[src/rtl/reg_cmd_parser_if.sv]
// Bundle of the byte-stream, register-access and transmit signals that
// connect the command parser to its neighbours.
interface reg_cmd_parser_if;
    logic [7:0] rx_data;
    logic       rx_valid;
    logic [7:0] reg_data;
    logic       reg_write;
    logic       reg_read;
    logic [7:0] reg_rdata;
    logic       reg_valid;
    logic [7:0] tx_data;
    logic       tx_valid;
    logic       tx_ready;
    logic       busy;
    logic       err;

    // Parser side: consumes rx/reg responses/tx_ready, drives the rest.
    modport slave (
        input  rx_data, rx_valid, reg_rdata, reg_valid, tx_ready,
        output reg_data, reg_write, reg_read, tx_data, tx_valid, busy, err
    );

    // Environment side: byte source, register block and transmitter.
    modport master (
        output rx_data, rx_valid, reg_rdata, reg_valid, tx_ready,
        input  reg_data, reg_write, reg_read, tx_data, tx_valid, busy, err
    );
endinterface

[src/rtl/reg_cmd_parser.sv]
// Byte-stream command parser in front of the registers block.
// 'W' addr data writes a register, 'R' addr reads one and returns the byte
// on the transmit handshake (ERR_BYTE if the registers never answer).
//
// state    | meaning
// ---------+--------------------------------------------------------
// IDLE     | waiting for a command byte
// GET_ADDR | waiting for the address byte
// GET_DATA | waiting for the write data byte
// WR_ADDR  | presenting address with reg_write
// WR_DATA  | presenting write data with reg_write
// RD_REQ   | presenting address with reg_read
// RD_WAIT  | waiting for reg_valid, timeout down-counter running
// TX       | holding tx_data/tx_valid until tx_ready
//
// Every output is a flop loaded from the next-state decode, so outputs line
// up with the state they belong to and the latencies are a single clock.
module reg_cmd_parser #(
    parameter logic [7:0]  CMD_WR     = 8'h57,
    parameter logic [7:0]  CMD_RD     = 8'h52,
    parameter int unsigned RD_TIMEOUT = 16,
    parameter logic [7:0]  ERR_BYTE   = 8'hEE
) (
    input  logic           clk,
    input  logic           nRst,
    reg_cmd_parser_if.slave bus
);

    localparam int unsigned   CW      = (RD_TIMEOUT > 1) ? $clog2(RD_TIMEOUT) : 1;
    localparam logic [CW-1:0] TO_LOAD = CW'(RD_TIMEOUT - 1);

    typedef enum logic [2:0] {
        IDLE, GET_ADDR, GET_DATA, WR_ADDR, WR_DATA, RD_REQ, RD_WAIT, TX
    } state_t;

    state_t        state_q, state_nx;
    logic [7:0]    addr_q, addr_nx;
    logic [7:0]    data_q, data_nx;
    logic          is_rd_q, is_rd_nx;
    logic [CW-1:0] cnt_q, cnt_nx;
    logic [7:0]    reg_data_q, reg_data_nx;
    logic          reg_write_q, reg_write_nx;
    logic          reg_read_q, reg_read_nx;
    logic [7:0]    tx_data_q, tx_data_nx;
    logic          tx_valid_q, tx_valid_nx;
    logic          busy_q;
    logic          err_q, err_nx;

    assign bus.reg_data  = reg_data_q;
    assign bus.reg_write = reg_write_q;
    assign bus.reg_read  = reg_read_q;
    assign bus.tx_data   = tx_data_q;
    assign bus.tx_valid  = tx_valid_q;
    assign bus.busy      = busy_q;
    assign bus.err       = err_q;

    // State, command context and registered outputs.
    always_ff @(posedge clk or negedge nRst) begin
        if (!nRst) begin
            state_q     <= IDLE;
            addr_q      <= '0;
            data_q      <= '0;
            is_rd_q     <= 1'b0;
            cnt_q       <= '0;
            reg_data_q  <= '0;
            reg_write_q <= 1'b0;
            reg_read_q  <= 1'b0;
            tx_data_q   <= '0;
            tx_valid_q  <= 1'b0;
            busy_q      <= 1'b0;
            err_q       <= 1'b0;
        end else begin
            state_q     <= state_nx;
            addr_q      <= addr_nx;
            data_q      <= data_nx;
            is_rd_q     <= is_rd_nx;
            cnt_q       <= cnt_nx;
            reg_data_q  <= reg_data_nx;
            reg_write_q <= reg_write_nx;
            reg_read_q  <= reg_read_nx;
            tx_data_q   <= tx_data_nx;
            tx_valid_q  <= tx_valid_nx;
            busy_q      <= (state_nx != IDLE);
            err_q       <= err_nx;
        end
    end

    // Next-state decode and next values of every registered output.
    always_comb begin
        state_nx     = state_q;
        addr_nx      = addr_q;
        data_nx      = data_q;
        is_rd_nx     = is_rd_q;
        cnt_nx       = cnt_q;
        reg_data_nx  = reg_data_q;
        reg_write_nx = 1'b0;
        reg_read_nx  = 1'b0;
        tx_data_nx   = tx_data_q;
        tx_valid_nx  = 1'b0;
        err_nx       = 1'b0;

        case (state_q)
            IDLE: begin
                if (bus.rx_valid) begin
                    if (bus.rx_data == CMD_WR) begin
                        is_rd_nx = 1'b0;
                        state_nx = GET_ADDR;
                    end else if (bus.rx_data == CMD_RD) begin
                        is_rd_nx = 1'b1;
                        state_nx = GET_ADDR;
                    end else begin
                        err_nx = 1'b1;
                    end
                end
            end
            GET_ADDR: begin
                if (bus.rx_valid) begin
                    addr_nx = bus.rx_data;
                    if (is_rd_q) begin
                        reg_data_nx = bus.rx_data;
                        reg_read_nx = 1'b1;
                        cnt_nx      = TO_LOAD;
                        state_nx    = RD_REQ;
                    end else begin
                        state_nx = GET_DATA;
                    end
                end
            end
            GET_DATA: begin
                if (bus.rx_valid) begin
                    data_nx      = bus.rx_data;
                    reg_data_nx  = addr_q;
                    reg_write_nx = 1'b1;
                    state_nx     = WR_ADDR;
                end
            end
            WR_ADDR: begin
                err_nx       = bus.rx_valid;
                reg_data_nx  = data_q;
                reg_write_nx = 1'b1;
                state_nx     = WR_DATA;
            end
            WR_DATA: begin
                err_nx   = bus.rx_valid;
                state_nx = IDLE;
            end
            RD_REQ: begin
                err_nx   = bus.rx_valid;
                state_nx = RD_WAIT;
            end
            RD_WAIT: begin
                err_nx = bus.rx_valid;
                // A response on the last counted cycle still beats the timeout.
                if (bus.reg_valid) begin
                    tx_data_nx  = bus.reg_rdata;
                    tx_valid_nx = 1'b1;
                    state_nx    = TX;
                end else if (cnt_q == '0) begin
                    tx_data_nx  = ERR_BYTE;
                    tx_valid_nx = 1'b1;
                    err_nx      = 1'b1;
                    state_nx    = TX;
                end else begin
                    cnt_nx = cnt_q - 1'b1;
                end
            end
            TX: begin
                err_nx = bus.rx_valid;
                if (bus.tx_ready) begin
                    state_nx = IDLE;
                end else begin
                    tx_valid_nx = 1'b1;
                end
            end
            default: state_nx = IDLE;
        endcase
    end

endmodule

[src/flat_wrapper.sv]
// flat-port wrapper written by rule: the top's interface ports become plain ports
module reg_cmd_parser_flat 
#(
    parameter logic [7:0]  CMD_WR     = 8'h57,
    parameter logic [7:0]  CMD_RD     = 8'h52,
    parameter int unsigned RD_TIMEOUT = 16,
    parameter logic [7:0]  ERR_BYTE   = 8'hEE
)
  (clk, nRst, bus_rx_data, bus_rx_valid, bus_reg_rdata, bus_reg_valid, bus_tx_ready, bus_reg_data, bus_reg_write, bus_reg_read, bus_tx_data, bus_tx_valid, bus_busy, bus_err);
  reg_cmd_parser_if bus_i ();
  input  logic clk;
  input  logic nRst;
  input wire logic [$bits(bus_i.rx_data)-1:0] bus_rx_data;
  input wire logic [$bits(bus_i.rx_valid)-1:0] bus_rx_valid;
  input wire logic [$bits(bus_i.reg_rdata)-1:0] bus_reg_rdata;
  input wire logic [$bits(bus_i.reg_valid)-1:0] bus_reg_valid;
  input wire logic [$bits(bus_i.tx_ready)-1:0] bus_tx_ready;
  output wire logic [$bits(bus_i.reg_data)-1:0] bus_reg_data;
  output wire logic [$bits(bus_i.reg_write)-1:0] bus_reg_write;
  output wire logic [$bits(bus_i.reg_read)-1:0] bus_reg_read;
  output wire logic [$bits(bus_i.tx_data)-1:0] bus_tx_data;
  output wire logic [$bits(bus_i.tx_valid)-1:0] bus_tx_valid;
  output wire logic [$bits(bus_i.busy)-1:0] bus_busy;
  output wire logic [$bits(bus_i.err)-1:0] bus_err;
  assign bus_i.rx_data = bus_rx_data;
  assign bus_i.rx_valid = bus_rx_valid;
  assign bus_i.reg_rdata = bus_reg_rdata;
  assign bus_i.reg_valid = bus_reg_valid;
  assign bus_i.tx_ready = bus_tx_ready;
  assign bus_reg_data = bus_i.reg_data;
  assign bus_reg_write = bus_i.reg_write;
  assign bus_reg_read = bus_i.reg_read;
  assign bus_tx_data = bus_i.tx_data;
  assign bus_tx_valid = bus_i.tx_valid;
  assign bus_busy = bus_i.busy;
  assign bus_err = bus_i.err;
  reg_cmd_parser #(.CMD_WR(CMD_WR), .CMD_RD(CMD_RD), .RD_TIMEOUT(RD_TIMEOUT), .ERR_BYTE(ERR_BYTE)) u_core (.clk(clk), .nRst(nRst), .bus(bus_i));
endmodule
[config.mk]
export PLATFORM = asap7
export DESIGN_NAME = reg_cmd_parser_flat
export DESIGN_NICKNAME = d
export VERILOG_FILES = /design/src/rtl/reg_cmd_parser_if.sv /design/src/rtl/reg_cmd_parser.sv /design/src/flat_wrapper.sv
export SDC_FILE = /design/constraint.sdc
export NUM_CORES = 1
export LEC_CHECK = 0
export ABC_AREA = 1
export BUFFER_PORTS_ARGS = -buffer_cell BUFx4_ASAP7_75t_R
export CAP_MARGIN = 20
export CORE_MARGIN = 0.5
export CORE_UTILIZATION = 25
export CORNER = TC
export DETAILED_ROUTE_END_ITERATION = 7
export GPL_TIMING_DRIVEN = 0
export RECOVER_POWER = 50
export SLEW_MARGIN = 25
export SYNTH_ARGS = -nofsm -noshare
export SYNTH_HDL_FRONTEND = slang
export SYNTH_SLANG_ARGS = --single-unit
[constraint.sdc]
# times in ps, capacitances in fF
create_clock -name clk -period 270 [get_ports clk]
set_clock_uncertainty 5 [all_clocks]
set_input_delay 13.5 -clock clk [delete_from_list [all_inputs] [get_ports clk]]
set_output_delay 13.5 -clock clk [all_outputs]
set_load 5 [all_outputs]
* After elaboration in Yosys (flattened, before gate mapping)
Index checks and enable logic that the tools add are counted.
** Word-level totals
- Bits of input ports :: 21
- Output and inout port bits :: 21
- Flip-flop bits (word level) :: 45
- Word-level logic and storage cells :: 79
** Cells by class
- Reductions and logical operators :: 14
- Mux-type cells :: 38
- $add $sub $neg :: 1
- Eq/ne operators :: 14
** Operators by type and width (count)
- $mux W8 :: 5
- $mux W3 :: 9
- $pmux W3 S8 :: 1
- $pmux W8 S3 :: 1
- $eq A8 B7 Y1 const B :: 2
- $mux W4 :: 4
- $mux W1 :: 14
- $eq A3 B3 Y1 const B :: 4
- $ne A2 B2 Y1 const B :: 4
- $pmux W4 S2 :: 1
- $eq A3 B2 Y1 const B :: 2
- $reduce_and A2 Y1 :: 3
- $reduce_bool A2 Y1 :: 3
- $reduce_bool A3 Y1 :: 2
- $reduce_and A5 Y1 :: 1
- $logic_not A4 Y1 :: 1
- $pmux W1 S2 :: 2
- $reduce_and A4 Y1 :: 1
- $reduce_or A4 Y1 :: 1
- $sub A4 B1 Y4 const B :: 1
- $eq A3 B1 Y1 const B :: 1
- $logic_not A3 Y1 :: 1
- $pmux W1 S3 :: 1
- $reduce_and A3 Y1 :: 1
- $ne A2 B1 Y1 const B :: 1

* Longest topological paths before layout
Gate-level depths: netlist (run 1).
- Word-level depth :: 6
- Depth in mapped cells :: 8
- Mapped depth without buffers :: 7

* Worst setup path after synthesis (run 1)
OpenSTA, ideal clock, no wires.
- Path kind :: flip-flop to flip-flop
- From :: reg u_core.state_q[0]
- To :: reg u_core.reg_data_q[0] (netlist: u_core.bus.reg_data[0])
- Slack :: 12.5 ps
- Required time :: 241.5 ps
- Stages on the path, launching flop included :: 8
- Setup time :: 23.5 ps
- Arrival :: 229.0 ps
- Buffers on the path :: 2
- Path through :: DFFASRHQNx1 BUFx12f NAND2x2 AND2x2 OAI21x1 OR2x2 BUFx6f OAI21x1
** On the way
- Cells in the longest elaborated chain, start to end :: 3
- Elaborated cells on any way between the ends :: 9
- Those cells by class :: eq/ne (6); mux (1); reduce/logical (2)
** Ends and longest elaborated chain
- start, declared :: RTL line reg_cmd_parser.sv:36 : state_t state_q, state_nx;
- start signal, assigned :: RTL line reg_cmd_parser.sv:73 : state_q <= state_nx;
- $eq A3 B1 Y1 / $eq A3 B2 Y1 (equally long branches) :: RTL line reg_cmd_parser.sv:102 : case (state_q)
- $ne A2 B1 Y1 (no source line), or another cell as far along
- $reduce_and A4 Y1 (no source line)
- end signal, assigned :: RTL line reg_cmd_parser.sv:78 : reg_data_q <= reg_data_nx;
- end, declared :: RTL line reg_cmd_parser.sv:41 : logic [7:0] reg_data_q, reg_data_nx;
Several ways; a longest one is shown, not always the timed one.
A chain may end at the register's enable or synchronous reset.

* Worst setup path after layout (run 1)
- From :: reg u_core.state_q[2]
- To :: reg u_core.addr_q[6]
** On the way
- Cells in the longest elaborated chain, start to end :: 2
** Ends and longest elaborated chain
- $eq A3 B1 Y1 :: RTL line reg_cmd_parser.sv:102
- $reduce_and A2 Y1 (no source line)
- end signal, assigned :: RTL line reg_cmd_parser.sv:74 : addr_q <= addr_nx;
- end, declared :: RTL line reg_cmd_parser.sv:37 : logic [7:0] addr_q, addr_nx;
Every way passes these cells.

==> run_results.csv, run 1 <==
group,metric,value,unit
sta,fin_ws,6.59,ps
pwr,internal-power,0.626,mW
clock_network,cts-root-buf,"BUFx4",
sta,max_freq,3800,MHz
route,wire_per_inst,1.47,µm
sta,finalSetupTns,0,ps
synthesis,yosysWarnings,1,
route,route.m3.wl,347,µm
synthesis,avgSynthCellArea,0.142,µm²
setup_path,cp_max_fo,10,
place,hpwl,504,µm
global_routing,grt_max_degree,46,
sta,grt_setup_unrepaired,"true",
global_routing,grt_first_pass_wirelength,1.19,mm
pwr,irDropWorstVdd,0.00367,V
setup_path,crit_type,"flop to flop",
clock_network,cts_made_buffers,5,
clock_network,cts.clk_slew.worst_paths,26,ps
pwr,power.total,1.11,mW
floorplan,ios,42,
route,dr_wl_m4,42,µm
synthesis,yosys.area.top_type,"DFFASRHQNx1",
status,status,"completed",
floorplan,die_w,13.2,µm
worst_hold_path,hp-class,"input pin to flop",
setup_path,crit_required,306,ps
setup_path,startpoint_type,"flop",
route,postRouteAntennaNets,0,
place,place_inst,434,
place,gp_congestion,0.523,
pwr,power_switching,0.480,mW
clock_network,clock_path_buffers,2,
sta,finalSetupViolations,0,
synthesis,postSynthCellCount,261,
clock_network,htree_levels,2,
route,drc,0,
pwr,clkPwrFrac,0.103,
global_routing,grtUsageTotal,0.0524,
final_layout,finish.utilization,0.343,
final_layout,final_cell_area,49.4,µm²
synthesis,async_flop_share,1.00,
sta,slew_violations,0,
pwr,seq_power_share,0.345,
clock_network,clk_latency,58,ps
global_routing,overflow,0,
place,placed_area,45.7,µm²
pwr,p_comb_frac,0.552,
final_layout,antennaDiodeCount,0,
clock_network,clock_sinks,45,
final_layout,area_growth,33.2,%
worst_hold_path,hp-start,"bus_reg_valid",
sta,finalHoldViolCount,0,
synthesis,yosysTopAreaCellShare,0.460,
route,first_iter_violations,58,
synthesis,yosysSeqAreaShare,0.460,
floorplan,die_area,174,µm²
pwr,p_per_area,22400,mW/mm²
place,io_buffers,41,
floorplan,initial_core_util,0.258,
final_layout,drive_gt1_frac,0.296,
floorplan,dieHeight,13.2,µm
job,drv_cap,0,
global_routing,grt_pass1_vias,2490,
sta,fin_crit,263,ps
route,via_count,2584,
place,pre_cts_slack,-2.55,ps
synthesis,synth.area.top_cells,"DFFASRHQNx1 46%, NOR2x1 11%, OAI21x1 9.8%",
route,viasPerCell,5.38,
setup_path,crit_path_start,"u_core.state_q[2]",
synthesis,synth_area,37.0,µm²
floorplan,core,144,µm²
final_layout,final_cells,480,
sta,period_share,0.976,
setup_path,crit_arrival,300,ps
setup_path,r2r_start,"u_core.state_q[2]",
final_layout,finalNetCount,412,
synthesis,synth_ff_type,"DFFASRHQNx1",
floorplan,rows,44,
route,wl,704,µm
synthesis,synth_cell_types,23,
sta,slew_headroom,0.371,
route,firstDrtPassIters,3,
synthesis,synth_seq_cells,45,
clock_network,tritoncts,"done",
route,wl_m2,303,µm
pwr,p_leak,33.0,nW
sta,fin_hold_ws,1.25,ps
setup_path,end_kind,"flop",
sta,worst_slew_pin_slew,201,ps
pwr,switching_share,0.434,
-- power by group through the flow --
stage	Combinational [mW]	Sequential, mW	Clock, mW
floorplan	0.476	0.383	0
global route	0.639	0.387	0.123
detailed placement	0.600	0.389	0
global placement	0.597	0.388	0
CTS	0.614	0.382	0.118
finish	0.610	0.382	0.114
-- cell usage in the layout (no fill, tap or decap), types with 5 or more instances in the layout --
cell	count
OAI22x1	8
NAND2x1	25
AO21x1	20
BUFx2	37
OAI21x1	31
OA22x2	6
AOI21x1	5
INVx1	43
TIEHIx1	45
DFFASRHQNx1	45
BUFx4	46
NOR2x1	47
AND2x2	5
-- worst paths after layout --
| kind | to | slack, ps | cells past startpoint |
|---|---|---|---|
| hold reg to reg | u_core.cnt_q[3] | 58 | 1 |
| hold / removal | u_core.cnt_q[0] | 1 | 3 |
| setup reg to reg | u_core.addr_q[6] | 7 | 6 |
| max in group asynchronous | u_core.state_q[1] | 196 | 3 |
| min in group asynchronous | u_core.bus.tx_data[6] | 23 | 3 |
| setup / recovery | u_core.addr_q[6] | 7 | 6 |
-- layer usage --
layer,vias up,GRT usage,part of all wire
M3,86,0.103,0.49
M4,19,0.0178,0.060
M5,0,0.0119,0.014
M6,0,0,0
M1,1038,-,-
M2,1441,0.122,0.43
M7,-,0,0
-- critical path, stage by stage, from the launching register on --
cell and delay (ps):
DFFASRHQNx1 63, BUFx6f 27, NAND2x2 19, NOR3x1 48, BUFx3 48, NOR2x1 13, AO21x1 17
-- cell families (layout without fill, tap and decap cells) --
group                  Yosys count  count (layout)  synth area share
and+or+nand+nor                 90              90             0.231
AOI/OAI and AO/OA               73              73             0.226
buffers and inverters           52             139            0.0815
DFF                             45              45             0.460
other                            1              45           0.00118
-- state kept, by name (all words and copies together), names as in the netlist, 3 cells and up --
signal and flops:
u_core.bus.reg_data 8, u_core.addr_q 8, u_core.bus.tx_data 8, u_core.data_q 8, u_core.state_q 3, u_core.cnt_q 4
-- final cells by class --
type | instances | area (µm²)
fill | 699 | 94.3
sequential | 45 | 17.1
multi-input combinational | 163 | 16.9
timing repair buffer | 79 | 6.98
tap | 88 | 2.57
inverter | 45 | 2.00
tie | 45 | 1.97
buffer | 7 | 1.02
clock buffer | 7 | 0.758
clock inverter | 1 | 0.0729
-- Yosys cell counts (2+ instances only) --
cell / count
AND2x2: 5
NAND2x1: 25
BUFx6f: 4
NOR2x2: 4
AOI21x1: 5
INVx2: 2
OAI21x1: 31
OAI22x1: 8
INVx1: 43
AO22x1: 2
DFFASRHQNx1: 45
NOR2x1: 47
BUFx3: 2
AO21x1: 20
OA22x2: 6
NOR3x1: 3
NAND2x2: 3
-- repair_timing --
item | CTS | global route
setup buffers | 1 | 1
pin swaps | 0 | 2
hold buffers | 35 | 1
resized for setup | 0 | 0
endpoints found under the setup margin | 8 | 4
hold endpoints to repair | 74 | 1
(Power assumes the default switching activity.)
==> run 2, diff against run 1 <==
--- a/config.mk
+++ b/config.mk
@@ -5,7 +5,6 @@
 export SDC_FILE = /design/constraint.sdc
 export NUM_CORES = 1
 export LEC_CHECK = 0
-export ABC_AREA = 1
 export BUFFER_PORTS_ARGS = -buffer_cell BUFx4_ASAP7_75t_R
 export CAP_MARGIN = 20
 export CORE_MARGIN = 0.5
==> run_results.csv, run 2 <==
group,metric,value,unit
status,status,"completed",
setup_path,crit_arrival,297,ps
global_routing,grt_pass1_vias,2647,
route,first_iter_violations,44,
route,wl,732,µm
global_routing,grt_max_degree,46,
synthesis,synth_ff_type,"DFFASRHQNx1",
pwr,p_per_area,22700,mW/mm²
floorplan,dieHeight,13.2,µm
floorplan,initial_core_util,0.253,
pwr,p_leak,34.5,nW
synthesis,yosysTopAreaCellShare,0.457,
clock_network,cts-root-buf,"BUFx4",
route,via_count,2755,
final_layout,final_cell_area,49.8,µm²
sta,slew_violations,0,
worst_hold_path,hold_depth,3,
route,dr_wl_m4,43,µm
setup_path,crit_type,"flop to flop",
sta,fin_hold_ws,2.41,ps
synthesis,yosysWarnings,1,
final_layout,antennaDiodeCount,0,
sta,worst_slew_pin_slew,196,ps
worst_hold_path,hp-start,"bus_reg_valid",
sta,fin_crit,261,ps
clock_network,cts_made_buffers,5,
synthesis,postSynthCellCount,258,
final_layout,fill_cells,720,
synthesis,avgSynthCellArea,0.145,µm²
place,io_buffers,40,
clock_network,clk_latency,57,ps
worst_hold_path,worstHoldEndpoint,"u_core.bus.tx_data[4]",
setup_path,r2r_start,"u_core.cnt_q[2]",
route,firstDrtPassIters,4,
sta,period_share,0.968,
route,route.m3.wl,375,µm
final_layout,mostFrequentLayoutCell,"BUFx2",
pwr,irDropWorstVdd,0.00395,V
sta,finalHoldViolCount,0,
route,viasPerCell,5.74,
clock_network,clock_sinks,45,
synthesis,async_flop_share,1.00,
synthesis,synth_cell_types,31,
setup_path,timing.rr.end,"u_core.cnt_q[2]",
setup_path,reg2reg_depth,4,
floorplan,core,148,µm²
sta,grt_setup_unrepaired,"false",
final_layout,finalNetCount,411,
clock_network,htree_levels,2,
pwr,power.total,1.13,mW
place,placed_area,45.9,µm²
sta,finalSetupViolations,0,
clock_network,tritoncts,"done",
global_routing,overflow,0,
place,hpwl,539,µm
clock_network,cts.clk_slew.worst_paths,25,ps
route,wire_per_inst,1.53,µm
final_layout,area_growth,33.6,%
sta,max_freq,3830,MHz
floorplan,die_area,175,µm²
sta,fin_ws,8.76,ps
job,drv_cap,0,
place,gp_congestion,0.535,
floorplan,die_w,13.2,µm
worst_hold_path,hp-class,"input pin to flop",
sta,slew_headroom,0.387,
global_routing,grtUsageTotal,0.0540,
synthesis,yosys.area.top_type,"DFFASRHQNx1",
setup_path,reg2reg_slack,9,ps
final_layout,finish.utilization,0.337,
synthesis,synth_area,37.3,µm²
route,drc,0,
global_routing,grt_first_pass_wirelength,1.25,mm
place,pre_cts_slack,-8.00,ps
final_layout,drive_gt1_frac,0.418,
clock_network,clock_path_buffers,2,
setup_path,end_kind,"flop",
synthesis,synth.area.top_cells,"DFFASRHQNx1 46%, OA21x2 9.3%, INVx1 5.3%",
route,postRouteAntennaNets,0,
setup_path,cp_max_fo,6,
final_layout,final_cell_mix,"46 x BUFx2, 45 x INVx1, 45 x BUFx4, 45 x DFFASRHQNx1, 45 x TIEHIx1",
synthesis,synth_seq_cells,45,
synthesis,yosysSeqAreaShare,0.457,
synthesis,synthTopCellsByCount,"45 x DFFASRHQNx1, 45 x INVx1, 34 x OA21x2, 21 x NAND2x1, 14 x OAI21x1",
setup_path,startpoint_type,"flop",
floorplan,rows,45,
setup_path,crit_required,306,ps
route,wl_m2,293,µm
floorplan,ios,42,
run 2: cell count changes in the layout (fill, tap and decap cells not counted), moves of 6 or more:
cell / before / now
NOR2x1: 47 / 5
BUFx2: 37 / 46
OAI21x1: 31 / 14
AOI22x1: 0 / 6
OA22x2: 6 / 0
AO211x2: 0 / 8
AND3x1: 0 / 8
AO21x1: 20 / 11
OAI22x1: 8 / 0
OA21x2: 1 / 34
run 2: cell families after synthesis:
family                 share of synthesized area
AO/OA/AOI/OAI                              0.283
XOR/XNOR                                 0.00430
buffers and inverters                     0.0895
flip-flops                                 0.457
other                                    0.00117
AND/OR/NAND/NOR                            0.165
run 2: stage by stage:
stage,instances,setup TNS [ps]
after floorplan,302,0
after global placement,432,-13.0
after detailed placement,432,-16.8
after CTS,477,0
after global routing,480,0
final,480,0
run 2: layout make-up:
| cell class | count | area (µm²) | share of cell area |
|---|---|---|---|
| Buffer | 15 | 1.31 | 0.0263 |
| Clock buffer | 6 | 0.714 | 0.0143 |
| Clock inverter | 1 | 0.0729 | 0.00146 |
| Inverter | 46 | 2.03 | 0.0407 |
| Multi-Input combinational cell | 151 | 16.9 | 0.339 |
| Sequential cell | 45 | 17.1 | 0.342 |
| Tap cell | 90 | 2.62 | 0.0527 |
| Tie cell | 45 | 1.97 | 0.0395 |
| Timing Repair Buffer | 81 | 7.17 | 0.144 |
run 2: how the worst max path moves through the flow:
stage,from,endpoint,slack [ps],depth (start not counted)
2_1_floorplan,u_core.state_q[2],u_core.data_q[7],14,5
3_3_place_gp,u_core.state_q[2],u_core.data_q[6],-7,5
3_5_place_dp,u_core.state_q[2],u_core.data_q[6],-8,5
4_1_cts,u_core.state_q[0],u_core.data_q[6],5,5
5_1_grt,u_core.cnt_q[2],u_core.cnt_q[2],2,4
6_report,u_core.cnt_q[2],u_core.cnt_q[2],9,4
run 2: metal layers:
metal | track usage | part of all wire | up-vias
M5 | 0.0175 | 0.027 | 0
M3 | 0.111 | 0.51 | 120
M2 | 0.120 | 0.40 | 1519
M7 | 0 | 0 | -
M6 | 0 | 0 | 0
M1 | - | - | 1089
M4 | 0.0129 | 0.059 | 27
run 2: what timing repair did:
action,CTS,global route
setup endpoints to repair,12,6
hold buffers,36,2
endpoints found under the hold margin,70,2
setup buffers,2,1
pin swaps,0,0
gates resized for setup,0,1
run 2: where the power goes:
group	switching, mW	internal (mW)
logic	0.327	0.304
clock network	0.0621	0.0507
registers	0.0582	0.327
run 2: critical path: stages, from the launching register on:
cell and delay (ps):
DFFASRHQNx1 84, AND4x2 38, OR5x2 67, OA21x2 31, AOI211x1 18
==> run 3, diff against run 2 <==
--- a/config.mk
+++ b/config.mk
@@ -13,6 +13,7 @@
 export DETAILED_ROUTE_END_ITERATION = 7
 export GPL_TIMING_DRIVEN = 0
 export RECOVER_POWER = 50
+export SETUP_SLACK_MARGIN = 40.0
 export SLEW_MARGIN = 25
 export SYNTH_ARGS = -nofsm -noshare
 export SYNTH_HDL_FRONTEND = slang
==> run_results.csv, run 3 (synthesis results as in run 2) <==
group,metric,value,unit
final_layout,mostFrequentLayoutCell,"BUFx4",
global_routing,grt_max_degree,46,
floorplan,die_w,13.2,µm
setup_path,crit_arrival,275,ps
final_layout,register_area,17.1,µm²
setup_path,cp_top_family,"flip-flops",
setup_path,path_buf_inv,3,
pwr,irDropWorstVdd,0.00392,V
sta,finalSetupTns,0,ps
global_routing,overflow,0,
sta,slew_violations,0,
route,first_iter_violations,69,
route,via_count,2911,
final_layout,antennaDiodeCount,0,
final_layout,final_cell_area,53.4,µm²
pwr,p_per_area,23000,mW/mm²
clock_network,clock_sinks,45,
setup_path,cp_cell_sequence,"BUFx3 > NAND2x2 > OR3x1 > BUFx6f > BUFx6f > NAND2x1 > OA21x2",
route,postRouteAntennaNets,0,
sta,period_share,0.883,
final_layout,drive_gt1_frac,0.467,
clock_network,cts-root-buf,"BUFx4",
final_layout,fill_cells,742,
floorplan,initial_core_util,0.253,
floorplan,ios,42,
setup_path,cp_max_fo,6,
setup_path,timing.rr.end,"u_core.addr_q[1]",
floorplan,rows,45,
sta,worst_slew_pin_slew,203,ps
route,firstDrtPassIters,4,
place,io_buffers,40,
clock_network,htree_levels,2,
floorplan,die_area,175,µm²
setup_path,startpoint_type,"flop",
sta,slew_headroom,0.366,
setup_path,r2r_start,"u_core.state_q[2]",
setup_path,reg2reg_depth,7,
clock_network,clk_latency,58,ps
status,status,"completed",
final_layout,finalNetCount,435,
final_layout,multi_input_area,17.2,µm²
clock_network,clock_path_buffers,2,
setup_path,cpMostUsedCell,"BUFx6f",
place,hpwl,542,µm
final_layout,final_cell_mix,"46 x BUFx4, 45 x DFFASRHQNx1, 45 x TIEHIx1",
route,wire_per_inst,1.56,µm
setup_path,critPathMaxStageDelay,71,ps
global_routing,grtUsageTotal,0.0571,
route,viasPerCell,5.76,
setup_path,reg2reg_slack,32,ps
sta,fin_crit,238,ps
route,wl,790,µm
job,drv_cap,0,
sta,finalHoldViolCount,0,
clock_network,tritoncts,"done",
sta,finalSetupViolations,0,
setup_path,end_kind,"flop",
worst_hold_path,hp-class,"input pin to flop",
setup_path,worstSetupPathDepth,7,
clock_network,cts.clk_slew.worst_paths,25,ps
setup_path,crit_required,307,ps
worst_hold_path,hp-start,"bus_tx_ready",
floorplan,core,148,µm²
place,gp_congestion,0.543,
sta,grt_setup_unrepaired,"true",
setup_path,crit_path_start,"u_core.state_q[2]",
global_routing,grt_first_pass_wirelength,1.28,mm
floorplan,dieHeight,13.2,µm
global_routing,grt_pass1_vias,2748,
place,placed_area,46.3,µm²
setup_path,crit_type,"flop to flop",
setup_path,crit_path_end,"u_core.addr_q[1]",
final_layout,area_growth,43.1,%
setup_path,slowest_stage,"DFFASRHQNx1",
pwr,p_leak,41.2,nW
route,drc,0,
sta,max_freq,4190,MHz
clock_network,cts_made_buffers,5,
-- run 3: tightest hold or removal path, cell delays in order --
cell	delay [ps]
BUFx4	21
OA21x2	21
AOI21x1	6
OA21x2	22
-- run 3: routing by layer --
layer | vias to the layer above | wire length [µm] | global-route usage | part of all wire
M7 | - | 0 | 0 | 0
M1 | 1138 | - | - | -
M5 | 0 | 21 | 0.0170 | 0.027
M6 | 0 | 0 | 0 | 0
M4 | 27 | 52 | 0.0168 | 0.066
M2 | 1615 | 317 | 0.126 | 0.40
M3 | 131 | 398 | 0.117 | 0.50
-- run 3: worst min-delay path by stage --
stage                              to  cells after the start
3_3_place_gp   u_core.bus.reg_data[6]                      1
4_1_cts         u_core.bus.tx_data[4]                      3
2_1_floorplan        u_core.addr_q[0]                      0
5_1_grt             u_core.state_q[1]                      4
6_report            u_core.state_q[1]                      4
3_5_place_dp   u_core.bus.reg_data[6]                      1
-- run 3: timing repair --
action	in CTS	in global routing
gates cloned	1	1
pin swaps	6	7
hold endpoints to repair	69	4
hold buffers	35	3
setup buffers	16	9
setup endpoints to repair	36	28
gates resized for setup	7	10
-- run 3: layout make-up --
cell class | count | share of cell area
multi-input cells | 151 | 0.323
flip-flops and latches | 45 | 0.320
repair buffers | 105 | 0.178
well taps | 90 | 0.0492
inverters | 46 | 0.0391
tie cells | 45 | 0.0369
plain buffers | 15 | 0.0361
clock buffers | 8 | 0.0186
-- run 3: stage by stage --
step	power, mW	cells	setup WS, ps	utilization	hold WS, ps
floorplan	0.880	302	22.8	-	-12.7
global placement	1.01	432	14.2	0.314	34.4
detailed placement	1.02	432	12.3	0.314	34.7
CTS	1.20	492	32.6	0.351	0.588
global route	1.28	505	27.2	0.362	3.17
finish	1.23	505	31.6	0.362	5.18
-- run 3: power by group --
part | internal (mW) | leakage, nW | total [mW] | switching (mW)
Sequential | 0.327 | 8.12 | 0.380 | 0.0526
Combinational | 0.363 | 31.8 | 0.717 | 0.354
Clock | 0.0682 | 1.28 | 0.132 | 0.0637
